<file path="config.mk">
export PLATFORM = ihp-sg13g2
export DESIGN_NAME = mem_access_unit
export DESIGN_NICKNAME = d
export VERILOG_FILES = /design/src/rtl/mem_access_pkg.sv /design/src/rtl/lane_mux.sv /design/src/rtl/mem_access_unit.sv
export SDC_FILE = /design/constraint.sdc
export NUM_CORES = 1
export LEC_CHECK = 0
export CORE_ASPECT_RATIO = 0.7
export CORE_MARGIN = 17
export CORE_UTILIZATION = 51
export DETAILED_ROUTE_END_ITERATION = 6
export DONT_BUFFER_PORTS = 1
export MAX_ROUTING_LAYER = Metal4
export PLACE_DENSITY = 0.68
export SYNTH_ARGS = -nofsm -noshare
export SYNTH_HDL_FRONTEND = slang
export SYNTH_SLANG_ARGS = --single-unit
</file>
<file path="constraint.sdc">
create_clock -name clk -period 1.4 [get_ports clk]
set_input_delay 0.28 -clock clk [delete_from_list [all_inputs] [get_ports clk]]
set_output_delay 0.28 -clock clk [all_outputs]
set_load 0.005 [all_outputs]
</file>
<file path="src/rtl/mem_access_pkg.sv">
// mem_access_pkg: shared size and FSM state encodings for the memory access unit
package mem_access_pkg;
  localparam logic [1:0] SIZE_BYTE = 2'd0;
  localparam logic [1:0] SIZE_HALF = 2'd1;
  localparam logic [1:0] SIZE_WORD = 2'd2;
  typedef enum logic [1:0] {IDLE = 2'd0, READ = 2'd1, WRITE = 2'd2, RESP = 2'd3} state_t;
endpackage

</file>
<file path="src/rtl/lane_mux.sv">
// lane_mux: little-endian lane extract/extend for loads and lane merge for stores
module lane_mux
  import mem_access_pkg::*;
(
  input  logic [31:0] word,
  input  logic [1:0]  addr,
  input  logic [1:0]  size,
  input  logic        uns,
  input  logic [31:0] wdata,
  output logic [31:0] load,
  output logic [31:0] merged
);
  logic [7:0]  b;
  logic [15:0] h;
  assign b = word[{addr, 3'b000} +: 8];
  assign h = addr[1] ? word[31:16] : word[15:0];
  assign load = size == SIZE_BYTE ? (uns ? {24'b0, b} : {{24{b[7]}}, b}) :
                size == SIZE_HALF ? (uns ? {16'b0, h} : {{16{h[15]}}, h}) : word;
  always_comb begin
    merged = wdata;
    if (size == SIZE_BYTE) begin
      merged = word;
      merged[{addr, 3'b000} +: 8] = wdata[7:0];
    end else if (size == SIZE_HALF) begin
      merged = word;
      merged[{addr[1], 4'b0000} +: 16] = wdata[15:0];
    end
  end
endmodule

</file>
<file path="src/rtl/mem_access_unit.sv">
// mem_access_unit: datapath load/store initiator driving a word-addressed data memory
module mem_access_unit
  import mem_access_pkg::*;
#(
  parameter int WORDS     = 1024,
  parameter int DATA_SIZE = 32
) (
  input  logic                      clk,
  input  logic                      reset,
  input  logic                      req_valid,
  output logic                      req_ready,
  input  logic                      req_write,
  input  logic [1:0]                req_size,
  input  logic                      req_unsigned,
  input  logic [31:0]               req_addr,
  input  logic [DATA_SIZE-1:0]      req_wdata,
  output logic                      resp_valid,
  output logic [DATA_SIZE-1:0]      resp_rdata,
  output logic                      resp_error,
  output logic [$clog2(WORDS)-1:0]  mem_addr,
  output logic [DATA_SIZE-1:0]      mem_wdata,
  output logic                      mem_read_en,
  output logic                      mem_write_en,
  input  logic [DATA_SIZE-1:0]      mem_rdata
);
  localparam int AW = $clog2(WORDS);
  state_t state, state_nx;
  logic write_q, uns_q, err_q;
  logic [1:0] size_q;
  logic [AW+1:0] addr_q;
  logic [DATA_SIZE-1:0] wdata_q, rdata_q, load, merged;
  logic accept, err, unused_addr;
  assign accept = req_valid && req_ready;
  assign err = req_size == 2'd3 || (req_size == SIZE_HALF && req_addr[0]) ||
               (req_size == SIZE_WORD && req_addr[1:0] != 2'b00);
  assign unused_addr = ^req_addr[31:AW+2];
  lane_mux u_lane_mux (
    .word(rdata_q), .addr(addr_q[1:0]), .size(size_q), .uns(uns_q),
    .wdata(wdata_q), .load(load), .merged(merged)
  );
  always_ff @(posedge clk or negedge reset)
    if (!reset) state <= IDLE;
    else state <= state_nx;
  // rdata_q holds the word read in READ for both load extraction and store merge
  always_ff @(posedge clk or negedge reset)
    if (!reset) begin
      write_q <= 1'b0;
      uns_q   <= 1'b0;
      err_q   <= 1'b0;
      size_q  <= 2'b0;
      addr_q  <= '0;
      wdata_q <= '0;
      rdata_q <= '0;
    end else begin
      if (accept) begin
        write_q <= req_write;
        uns_q   <= req_unsigned;
        err_q   <= err;
        size_q  <= req_size;
        addr_q  <= req_addr[AW+1:0];
        wdata_q <= req_wdata;
      end
      if (state == READ) rdata_q <= mem_rdata;
    end
  always_comb begin
    state_nx     = state;
    req_ready    = 1'b0;
    resp_valid   = 1'b0;
    resp_error   = 1'b0;
    resp_rdata   = '0;
    mem_addr     = '0;
    mem_wdata    = '0;
    mem_read_en  = 1'b0;
    mem_write_en = 1'b0;
    case (state)
      IDLE: begin
        req_ready = 1'b1;
        if (req_valid)
          state_nx = err ? RESP : (req_write && req_size == SIZE_WORD) ? WRITE : READ;
      end
      READ: begin
        mem_read_en = 1'b1;
        mem_addr    = addr_q[AW+1:2];
        state_nx    = write_q ? WRITE : RESP;
      end
      WRITE: begin
        mem_write_en = 1'b1;
        mem_addr     = addr_q[AW+1:2];
        mem_wdata    = merged;
        state_nx     = RESP;
      end
      RESP: begin
        resp_valid = 1'b1;
        resp_error = err_q;
        resp_rdata = (write_q || err_q) ? '0 : load;
        state_nx   = IDLE;
      end
    endcase
  end
endmodule
</file>
==> impl_metrics.env, run 1 <==
export IMPL_yosys_area_top_type="dfrbpq_1"
export IMPL_drt_wl_total_um=26300
export IMPL_cts_buffers=17
export IMPL_post_route_period_util_pct=116
export IMPL_rows=29
export IMPL_fanout_violations=1
export IMPL_synth_seq_cells=83
export IMPL_rr_endpoint="wdata_q[5]"
export IMPL_pwr_density_cell_nw_per_um2=1290
export IMPL_die_x_um=196
export IMPL_place_hpwl_um=19400
export IMPL_holdPathEnd="rdata_q[21]"
export IMPL_port_buffers=0
export IMPL_netlist_area_leader_share_pct=43.2
export IMPL_layout_min_cycle_time_ns=1.62
export IMPL_clockRootBuffer="buf_8"
export IMPL_rr_startpoint="state[0]"
export IMPL_ys_seq_area_share_pct=43.2
export IMPL_slew_headroom_pct=89.6
export IMPL_first_iter_violations=436
export IMPL_hp_start="mem_rdata[21]"
export IMPL_syn_area_um2=9400
export IMPL_hold_class="in2reg"
export IMPL_required_ns=1.12
export IMPL_path_class="reg2out"
export IMPL_metal2Wirelength_um=11700
export IMPL_p_leak_nw=479
export IMPL_fill_cells=812
export IMPL_final_nets=763
export IMPL_synthTopCellsByArea="dfrbpq_1 (43%), mux2_1 (20%), a22oi_1 (4.8%), o21ai_1 (3.7%), nand2_1 (3.4%)"
export IMPL_worst_slew_pin_transition_ns=0.260
export IMPL_regArea_um2=4080
export IMPL_vias_per_cell=7.06
export IMPL_cts_tree="done"
export IMPL_path_clk_slew_ns=0.03
export IMPL_grt_max_degree=84
export IMPL_arrival_ns=1.34
export IMPL_max_clock_path_buffers=2
export IMPL_setup_viol=64
export IMPL_drv_cap=0
export IMPL_ys_types=29
export IMPL_postLayoutCoreUtil_pct=66.1
export IMPL_antenna_found_initial=0
export IMPL_clock_fmax_ghz=0.617
export IMPL_final_area_um2=11700
export IMPL_vias=4740
export IMPL_area_growth_pct=24.7
export IMPL_ant_nets=0
export IMPL_drc=0
export IMPL_ios=182
export IMPL_route_metal4_wl_um=1790
export IMPL_clock_sinks=83
export IMPL_whs_path_depth=2
export IMPL_total_power_w=0.0152
export IMPL_avgSynthCellArea_um2=17.4
export IMPL_nWellTaps=0
export IMPL_wl_metal3_um=12800
export IMPL_grt_remaining_overflow=0
export IMPL_fp_dieH_um=148
export IMPL_finalHoldViolations=0
export IMPL_syn_nets=643
export IMPL_grt_setup_unrepaired="true"
export IMPL_grt_pass1_vias=4778
export IMPL_start_util_pct=53.0
export IMPL_insertion_delay_ns=0.30
export IMPL_crit_path_max_fanout=6
export IMPL_antenna_cells=0
export IMPL_stdcell_count=671
export IMPL_die_area_um2=29000
export IMPL_synth_most_common_cell="mux2_1"
export IMPL_drive_gt1_share_pct=28.3
export IMPL_dp_cells=596
export IMPL_postSynthCellCount=540
export IMPL_first_pass_iters=5
export IMPL_grt_pass1_wl_um=37200
export IMPL_drv_slew=0
export IMPL_status="finished with violations"
export IMPL_fin_ws_ns=-0.221
export IMPL_peakVddDrop_mv=14.0
export IMPL_place_congestion=0.703
export IMPL_grt_usage_pct=16.2
export IMPL_yosys_warnings=1
export IMPL_endpoint_kind="output pin"
export IMPL_finClkSkew_ns=0.0109
export IMPL_r2r_slack_ns=0.19
export IMPL_reg2reg_depth=6
export IMPL_htree_num_levels=4
export IMPL_wl_per_cell_um=39.2
export IMPL_multi_input_area_um2=5120
export IMPL_violations="fanout limit, setup timing"
export IMPL_placed_area_um2=9750
export IMPL_synthTopCellsByCount="mux2_1 (102), dfrbpq_1 (83), nand2_1 (44)"
export IMPL_startpoint_type="flip-flop"
export IMPL_yosys_most_used_dff="dfrbpq_1"
export IMPL_core_area_um2=17700
[worst max-delay path by stage]
stage,slack (ns),depth (start not counted),startpoint,to
2_1_floorplan,0.24,8,size_q[0],resp_rdata[21]
3_3_place_gp,0.009,6,addr_q[1],resp_rdata[31]
3_5_place_dp,0.005,6,addr_q[1],resp_rdata[17]
4_1_cts,-0.18,6,addr_q[1],resp_rdata[13]
5_1_grt,-0.26,7,addr_q[1],resp_rdata[0]
6_report,-0.22,6,addr_q[1],resp_rdata[9]
[critical path, cell delays in order, from the launching register on]
cell,delay [ns]
dfrbpq_2,0.24
mux2_1,0.22
and3_1,0.09
o21ai_1,0.14
buf_4,0.18
buf_8,0.09
o21ai_1,0.10
[kinds of logic (layout without fill, tap and decap cells)]
family,Yosys count,after routing,share of synthesized area [%]
AOI/OAI and AO/OA,124,124,13.6
buffers and inverters,67,198,6.31
DFF,83,83,43.2
muxes,109,109,22.5
and+or+nand+nor,157,157,14.3
[layer usage]
layer | GRT usage, % | up-vias | part of all wire (%)
Metal5 | - | - | 0
Metal2 | 26.2 | 2204 | 45
Metal1 | - | 2263 | -
Metal4 | 0.641 | 0 | 6.8
Metal3 | 20.5 | 273 | 49
[layout make-up]
type	instances	area share (%)
clock inverters	13	0.603
multi-input cells	390	43.7
repair buffers	149	13.6
inverters	19	0.913
flip-flops and latches	83	34.8
clock buffers	17	6.39
[sequential cells by signal (all words and copies together), names as in the netlist]
name,cells
addr_q,12
err_q,1
rdata_q,32
size_q,2
state,2
uns_q,1
wdata_q,32
write_q,1
[where the power goes]
part | switching [W] | internal (W) | total, W
clock | 0.000796 | 0.00174 | 0.00253
combinational | 0.00322 | 0.00351 | 0.00673
sequential | 0.00102 | 0.00489 | 0.00591
[placed cells by master, fill, tap and decap left out]
| cell | count |
|---|---|
| or2_2 | 1 |
| nand2_1 | 14 |
| nand3_1 | 3 |
| inv_1 | 30 |
| and2_2 | 3 |
| a221oi_1 | 12 |
| nor4_2 | 5 |
| nand2b_1 | 3 |
| buf_4 | 7 |
| nor2_1 | 14 |
| nand2_2 | 32 |
| nor2_2 | 11 |
| nor2b_2 | 4 |
| mux4_1 | 7 |
| buf_8 | 22 |
| nor3_1 | 7 |
| dfrbpq_2 | 7 |
| buf_1 | 72 |
| or2_1 | 10 |
| buf_16 | 17 |
| o21ai_1 | 38 |
| nor3_2 | 7 |
| mux2_1 | 102 |
| inv_2 | 2 |
| a21oi_1 | 9 |
| a22oi_1 | 42 |
| a21oi_2 | 21 |
| nor2b_1 | 26 |
| and3_1 | 2 |
| nor4_1 | 2 |
| and2_1 | 10 |
| nand2b_2 | 3 |
| dfrbpq_1 | 76 |
| buf_2 | 48 |
| a21o_1 | 2 |
[stage by stage]
stage | setup TNS [ns] | hold slack [ns] | setup slack, ns
2_1_floorplan | 0 | 0.269 | 0.242
3_3_place_gp | 0 | 0.290 | 0.00865
3_5_place_dp | 0 | 0.294 | 0.00502
4_1_cts | -8.29 | 0.0787 | -0.181
5_1_grt | -13.00 | 0.0577 | -0.256
6_report | -9.40 | 0.0939 | -0.221
[timing repair]
action | CTS | global route
gates resized for setup | 125 | 43
setup buffers | 28 | 20
hold buffers | 0 | 0
pin swaps | 16 | 28
cloned | 0 | 0
endpoints found under the setup margin | 71 | 74
Power figures use the tool's default switching activity.
==> inputs of run 2 (changes only) <==
--- a/config.mk
+++ b/config.mk
@@ -5,7 +5,6 @@
 export SDC_FILE = /design/constraint.sdc
 export NUM_CORES = 1
 export LEC_CHECK = 0
-export CORE_ASPECT_RATIO = 0.7
 export CORE_MARGIN = 17
 export CORE_UTILIZATION = 51
 export DETAILED_ROUTE_END_ITERATION = 6
==> run 2 against run 1 <==
The flow still finishes with violations (fanout limit, setup timing). Design area down 5.1%. Routed wire length down 6.7%. Non-clock buffer count down 19. Critical path type unchanged. Largest cell class unchanged.
==> impl_metrics.env, run 2 (same netlist as run 1, synthesis figures left out) <==
export IMPL_status="finished with violations"
export IMPL_violations="fanout limit, setup timing"
export IMPL_pwr_density_cell_nw_per_um2=1230
export IMPL_grt_max_degree=84
export IMPL_reg2reg_depth=6
export IMPL_r2r_slack_ns=0.29
export IMPL_total_power_w=0.0137
export IMPL_final_nets=744
export IMPL_setup_viol=64
export IMPL_peakVddDrop_mv=9.42
export IMPL_power_frac_comb_pct=46.3
export IMPL_worst_slew_pin_transition_ns=0.256
export IMPL_htree_num_levels=4
export IMPL_metal2Wirelength_um=12400
export IMPL_clock_sinks=83
export IMPL_required_ns=1.12
export IMPL_placed_area_um2=9820
export IMPL_arrival_ns=1.34
export IMPL_antenna_cells=0
export IMPL_grt_setup_unrepaired="true"
export IMPL_wl_metal3_um=10500
export IMPL_area_growth_pct=18.3
export IMPL_endpoint_kind="output pin"
export IMPL_grt_pass1_vias=4588
export IMPL_clock_power_share_pct=11.4
export IMPL_drive_gt1_share_pct=25.9
export IMPL_p_leak_nw=507
export IMPL_antenna_found_initial=0
export IMPL_cpMostUsedCell="o21ai_1"
export IMPL_first_iter_violations=470
export IMPL_nWellTaps=0
export IMPL_hp_start="mem_rdata[21]"
export IMPL_cts_buffers=17
export IMPL_die_x_um=170
export IMPL_clock_fmax_ghz=0.617
export IMPL_slew_headroom_pct=89.8
export IMPL_postLayoutCoreUtil_pct=62.1
export IMPL_crit_path_top_delay_cell="dfrbpq_2"
export IMPL_power_frac_seq_pct=42.4
export IMPL_path_class="reg2out"
export IMPL_wl_per_cell_um=37.6
export IMPL_startpoint_type="flip-flop"
export IMPL_place_hpwl_um=18400
export IMPL_grt_pass1_wl_um=35800
export IMPL_highest_layer="Metal4"
export IMPL_rows=35
export IMPL_crit_path_max_fanout=8
export IMPL_final_common_cell="mux2_1"
export IMPL_ios=182
export IMPL_p_int_w=0.00912
export IMPL_grt_remaining_overflow=0
export IMPL_rr_endpoint="rdata_q[13]"
export IMPL_drc=0
export IMPL_whs_path_depth=2
export IMPL_die_area_um2=28800
export IMPL_vias_per_cell=7.18
export IMPL_route_metal4_wl_um=1640
export IMPL_core_area_um2=17900
export IMPL_final_area_um2=11100
export IMPL_post_route_period_util_pct=116
export IMPL_cts_tree="done"
export IMPL_fp_dieH_um=170
export IMPL_final_cell_mix="mux2_1 (102), dfrbpq_1 (77), buf_1 (52)"
export IMPL_hold_class="in2reg"
export IMPL_fanout_violations=1
export IMPL_rr_startpoint="state[0]"
export IMPL_crit_chain="mux2_1, and3_1, o21ai_1, buf_2, buf_8, o21ai_1"
export IMPL_vias=4683
export IMPL_clockRootBuffer="buf_4"
export IMPL_max_stage_delay_ns=0.22
export IMPL_max_clock_path_buffers=2
export IMPL_switching_power_w=0.00462
export IMPL_port_buffers=0
export IMPL_crit_buf_inv=2
export IMPL_ant_nets=0
export IMPL_finalHoldViolations=0
export IMPL_path_clk_slew_ns=0.04
export IMPL_holdPathEnd="rdata_q[21]"
export IMPL_drv_cap=0
export IMPL_finClkSkew_ns=0.00591
export IMPL_crit_family="compound AO/OA/AOI/OAI gates"
export IMPL_grt_usage_pct=15.7
export IMPL_layout_min_cycle_time_ns=1.62
export IMPL_ctsHoldBuffers=0
export IMPL_start_util_pct=52.5
export IMPL_drt_wl_total_um=24500
export IMPL_insertion_delay_ns=0.34
export IMPL_top_regs="rdata_q: 32 flops, wdata_q: 32 flops, addr_q: 12 flops"
export IMPL_drv_slew=0
export IMPL_place_congestion=0.698
export IMPL_first_pass_iters=5
export IMPL_switching_share_pct=33.6
export IMPL_fin_ws_ns=-0.220
[run 2: cell types whose count changed in the layout (fill, tap and decap cells not counted), moves of 3 or more]
cell and change:
and2_1 +3, nand2_1 +17, buf_8 +11, buf_4 +6, buf_16 -16, and2_2 -3
buf_1 -20, nand2_2 -17
[run 2: per-stage QoR]
step / worst slack (ns) / std cells / setup TNS (ns) / hold slack [ns]
6_report: -0.220 / 652 / -9.71 / 0.0392
5_1_grt: -0.300 / 652 / -15.29 / 0.0186
4_1_cts: -0.203 / 644 / -9.67 / 0.0321
3_5_place_dp: 0.0121 / 592 / 0 / 0.287
3_3_place_gp: 0.0310 / 592 / 0 / 0.289
2_1_floorplan: 0.242 / 540 / 0 / 0.269
[run 2: power by group through the flow]
stage | Sequential [W] | Combinational (W) | Clock, W
detailed placement | 0.00581 | 0.00528 | 0
finish | 0.00582 | 0.00636 | 0.00156
CTS | 0.00582 | 0.00601 | 0.00158
floorplan | 0.00538 | 0.00400 | 0
global placement | 0.00580 | 0.00512 | 0
global route | 0.00597 | 0.00683 | 0.00169
[run 2: final cells by class]
class / instances / area, um^2
sequential: 83 / 4080
multi-input combinational: 390 / 5050
timing repair buffer: 130 / 1430
clock buffer: 17 / 392
clock inverter: 13 / 70.8
inverter: 19 / 109
fill: 895 / 6780
[run 2: how the worst max path moves through the flow]
| stage | startpoint | to | depth (start not counted) |
|---|---|---|---|
| after CTS | addr_q[1] | resp_rdata[14] | 6 |
| after detailed placement | addr_q[1] | mem_wdata[28] | 6 |
| final | addr_q[1] | resp_rdata[14] | 6 |
| after global routing | addr_q[1] | mem_wdata[25] | 6 |
| after floorplan | size_q[0] | resp_rdata[21] | 8 |
| after global placement | addr_q[1] | mem_wdata[4] | 5 |
[run 2: what timing repair did]
| item | 4_1_cts | 5_1_grt |
|---|---|---|
| setup buffers | 22 | 8 |
| pin swaps | 21 | 13 |
| cloned | 0 | 0 |
| endpoints found under the setup margin | 73 | 73 |
| gates resized for setup | 93 | 23 |
[run 2: layer usage]
layer   GRT usage, %  up-vias
Metal3          16.8      269
Metal4         0.600        0
Metal5             -        -
Metal1             -     2220
Metal2          29.4     2194
==> inputs of run 3 (changes only) <==
==> constraint.sdc (replaced) <==
create_clock -name clk -period 1.4 [get_ports clk]
set_input_delay 0.07 -clock clk [delete_from_list [all_inputs] [get_ports clk]]
set_output_delay 0.07 -clock clk [all_outputs]
set_load 0.005 [all_outputs]
==> run 3 against run 2 <==
Register-to-register slack gained 0.03 ns. Power shrank 3.2%. Design area grew 7.8%. The run ends with hold timing, fanout limit unresolved. Combinational power shrank 8.0%. Routed wire length grew 0.13%. Sequential power grew 2%. Setup slack gained 0.22 ns. Count of clock-buffer cells in the layout is the same. Critical path depth is the same. Final cell count grew 7.7%. Sequential share of layout area shrank 2.7 points. Global-route usage shrank 0.13 points.
==> impl_metrics.env, run 3 (same netlist as run 1, synthesis figures left out) <==
export IMPL_status="finished with violations"
export IMPL_violations="hold timing, fanout limit"
export IMPL_first_iter_violations=344
export IMPL_route_metal4_wl_um=1320
export IMPL_power_frac_comb_pct=44.0
export IMPL_clock_sinks=83
export IMPL_first_pass_iters=5
export IMPL_reg2reg_depth=4
export IMPL_fp_dieH_um=170
export IMPL_dp_cells=558
export IMPL_required_ns=1.33
export IMPL_grt_setup_unrepaired="true"
export IMPL_path_class="reg2out"
export IMPL_clock_fmax_ghz=0.716
export IMPL_finalHoldViolations=83
export IMPL_place_hpwl_um=17900
export IMPL_ant_nets=0
export IMPL_wl_metal3_um=10500
export IMPL_ctsHoldBuffers=83
export IMPL_die_area_um2=28800
export IMPL_rows=35
export IMPL_vias_per_cell=6.79
export IMPL_antenna_found_initial=0
export IMPL_slew_headroom_pct=89.1
export IMPL_start_util_pct=52.5
export IMPL_area_growth_pct=27.6
export IMPL_grt_pass1_vias=4733
export IMPL_wl_per_cell_um=35.0
export IMPL_grt_usage_pct=15.6
export IMPL_power_frac_seq_pct=44.4
export IMPL_fill_cells=819
export IMPL_setup_viol=0
export IMPL_drc=0
export IMPL_highest_layer="Metal4"
export IMPL_hold_class="in2async"
export IMPL_p_int_w=0.00883
export IMPL_htree_num_levels=4
export IMPL_die_x_um=170
export IMPL_grt_max_degree=84
export IMPL_port_buffers=0
export IMPL_stdcell_count=702
export IMPL_endpoint_kind="output pin"
export IMPL_r2r_slack_ns=0.32
export IMPL_p_leak_nw=477
export IMPL_switching_share_pct=33.6
export IMPL_drt_wl_total_um=24500
export IMPL_antenna_cells=0
export IMPL_drive_gt1_share_pct=18.8
export IMPL_final_common_cell="mux2_1"
export IMPL_clock_power_share_pct=11.6
export IMPL_peakVddDrop_mv=18.1
export IMPL_layout_min_cycle_time_ns=1.40
export IMPL_cts_buffers=17
export IMPL_fanout_violations=1
export IMPL_insertion_delay_ns=0.33
export IMPL_drv_slew=0
export IMPL_crit_path_max_fanout=5
export IMPL_final_cell_mix="mux2_1 (102), dlygate4sd3_1 (83), dfrbpq_1 (78)"
export IMPL_top_regs="rdata_q: 32 flops, wdata_q: 32 flops, addr_q: 12 flops"
export IMPL_grt_remaining_overflow=0
export IMPL_clockRootBuffer="buf_4"
export IMPL_cts_tree="done"
export IMPL_grt_pass1_wl_um=36000
export IMPL_finClkSkew_ns=0.00291
export IMPL_post_route_period_util_pct=99.7
export IMPL_final_nets=794
export IMPL_arrival_ns=1.33
export IMPL_ios=182
export IMPL_post_place_ws_ns=0.150
export IMPL_worst_slew_pin_transition_ns=0.273
export IMPL_fin_ws_ns=0.00366
export IMPL_pwr_density_cell_nw_per_um2=1110
export IMPL_metal2Wirelength_um=12700
export IMPL_switching_power_w=0.00448
export IMPL_startpoint_type="flip-flop"
export IMPL_path_clk_slew_ns=0.04
export IMPL_vias=4769
export IMPL_holdWs_ns=-0.157
export IMPL_drv_cap=0
export IMPL_place_congestion=0.701
export IMPL_core_area_um2=17900
export IMPL_nWellTaps=0
export IMPL_max_clock_path_buffers=2
run 3: worst max-delay path, stage by stage (launching register included):
cell and delay (ns):
dfrbpq_2 0.19, or2_2 0.14, buf_4 0.09, nor3_2 0.19, buf_1 0.17, a22oi_1 0.12
nand2_2 0.07
run 3: power by group through the flow:
stage	registers (W)	logic (W)	clock network, W
2_1_floorplan	0.00538	0.00400	0
3_3_place_gp	0.00586	0.00469	0
3_5_place_dp	0.00588	0.00482	0
4_1_cts	0.00588	0.00525	0.00157
5_1_grt	0.00605	0.00632	0.00168
6_report	0.00591	0.00585	0.00155
run 3: worst paths after layout:
| check | start | endpoint |
|---|---|---|
| setup / recovery | err_q | resp_rdata[19] |
| hold / removal | reset | rdata_q[25] |
| setup reg to reg | state[1] | wdata_q[30] |
| hold reg to reg | err_q | err_q |
| max in group asynchronous | reset | wdata_q[1] |
| min in group clk | mem_rdata[21] | rdata_q[21] |
run 3: per-layer routing:
layer	up-vias	track usage (%)
Metal1	2319	-
Metal2	2247	28.7
Metal3	203	17.3
Metal4	0	0.126
Metal5	-	-
run 3: repair_timing:
item                                   CTS  global route
resized for setup                       41            76
setup endpoints to repair               72            70
cloned                                   0             0
pin swaps                                5            15
setup buffers                           13            18
endpoints found under the hold margin  166            83
run 3: metrics by stage:
stage / hold slack (ns) / setup TNS (ns) / power (W) / util, % / cell area [um^2]
2_1_floorplan: 0.166 / 0 / 0.00938 / - / 9400
3_3_place_gp: 0.174 / 0 / 0.0106 / 52.5 / 9410
3_5_place_dp: 0.173 / 0 / 0.0107 / 52.5 / 9410
4_1_cts: -0.129 / -0.00393 / 0.0127 / 64.1 / 11500
5_1_grt: -0.152 / -1.02 / 0.0140 / 67.0 / 12000
6_report: -0.157 / 0 / 0.0133 / 67.0 / 12000
run 3: area by class of cell:
class / count / area (um^2) / share of cell area, %
Multi-Input combinational cell: 390 / 4990 / 41.6
Sequential cell: 83 / 4080 / 34.0
Timing Repair Buffer: 180 / 2360 / 19.6
Clock buffer: 17 / 392 / 3.27
Inverter: 19 / 109 / 0.908
Clock inverter: 13 / 70.8 / 0.590
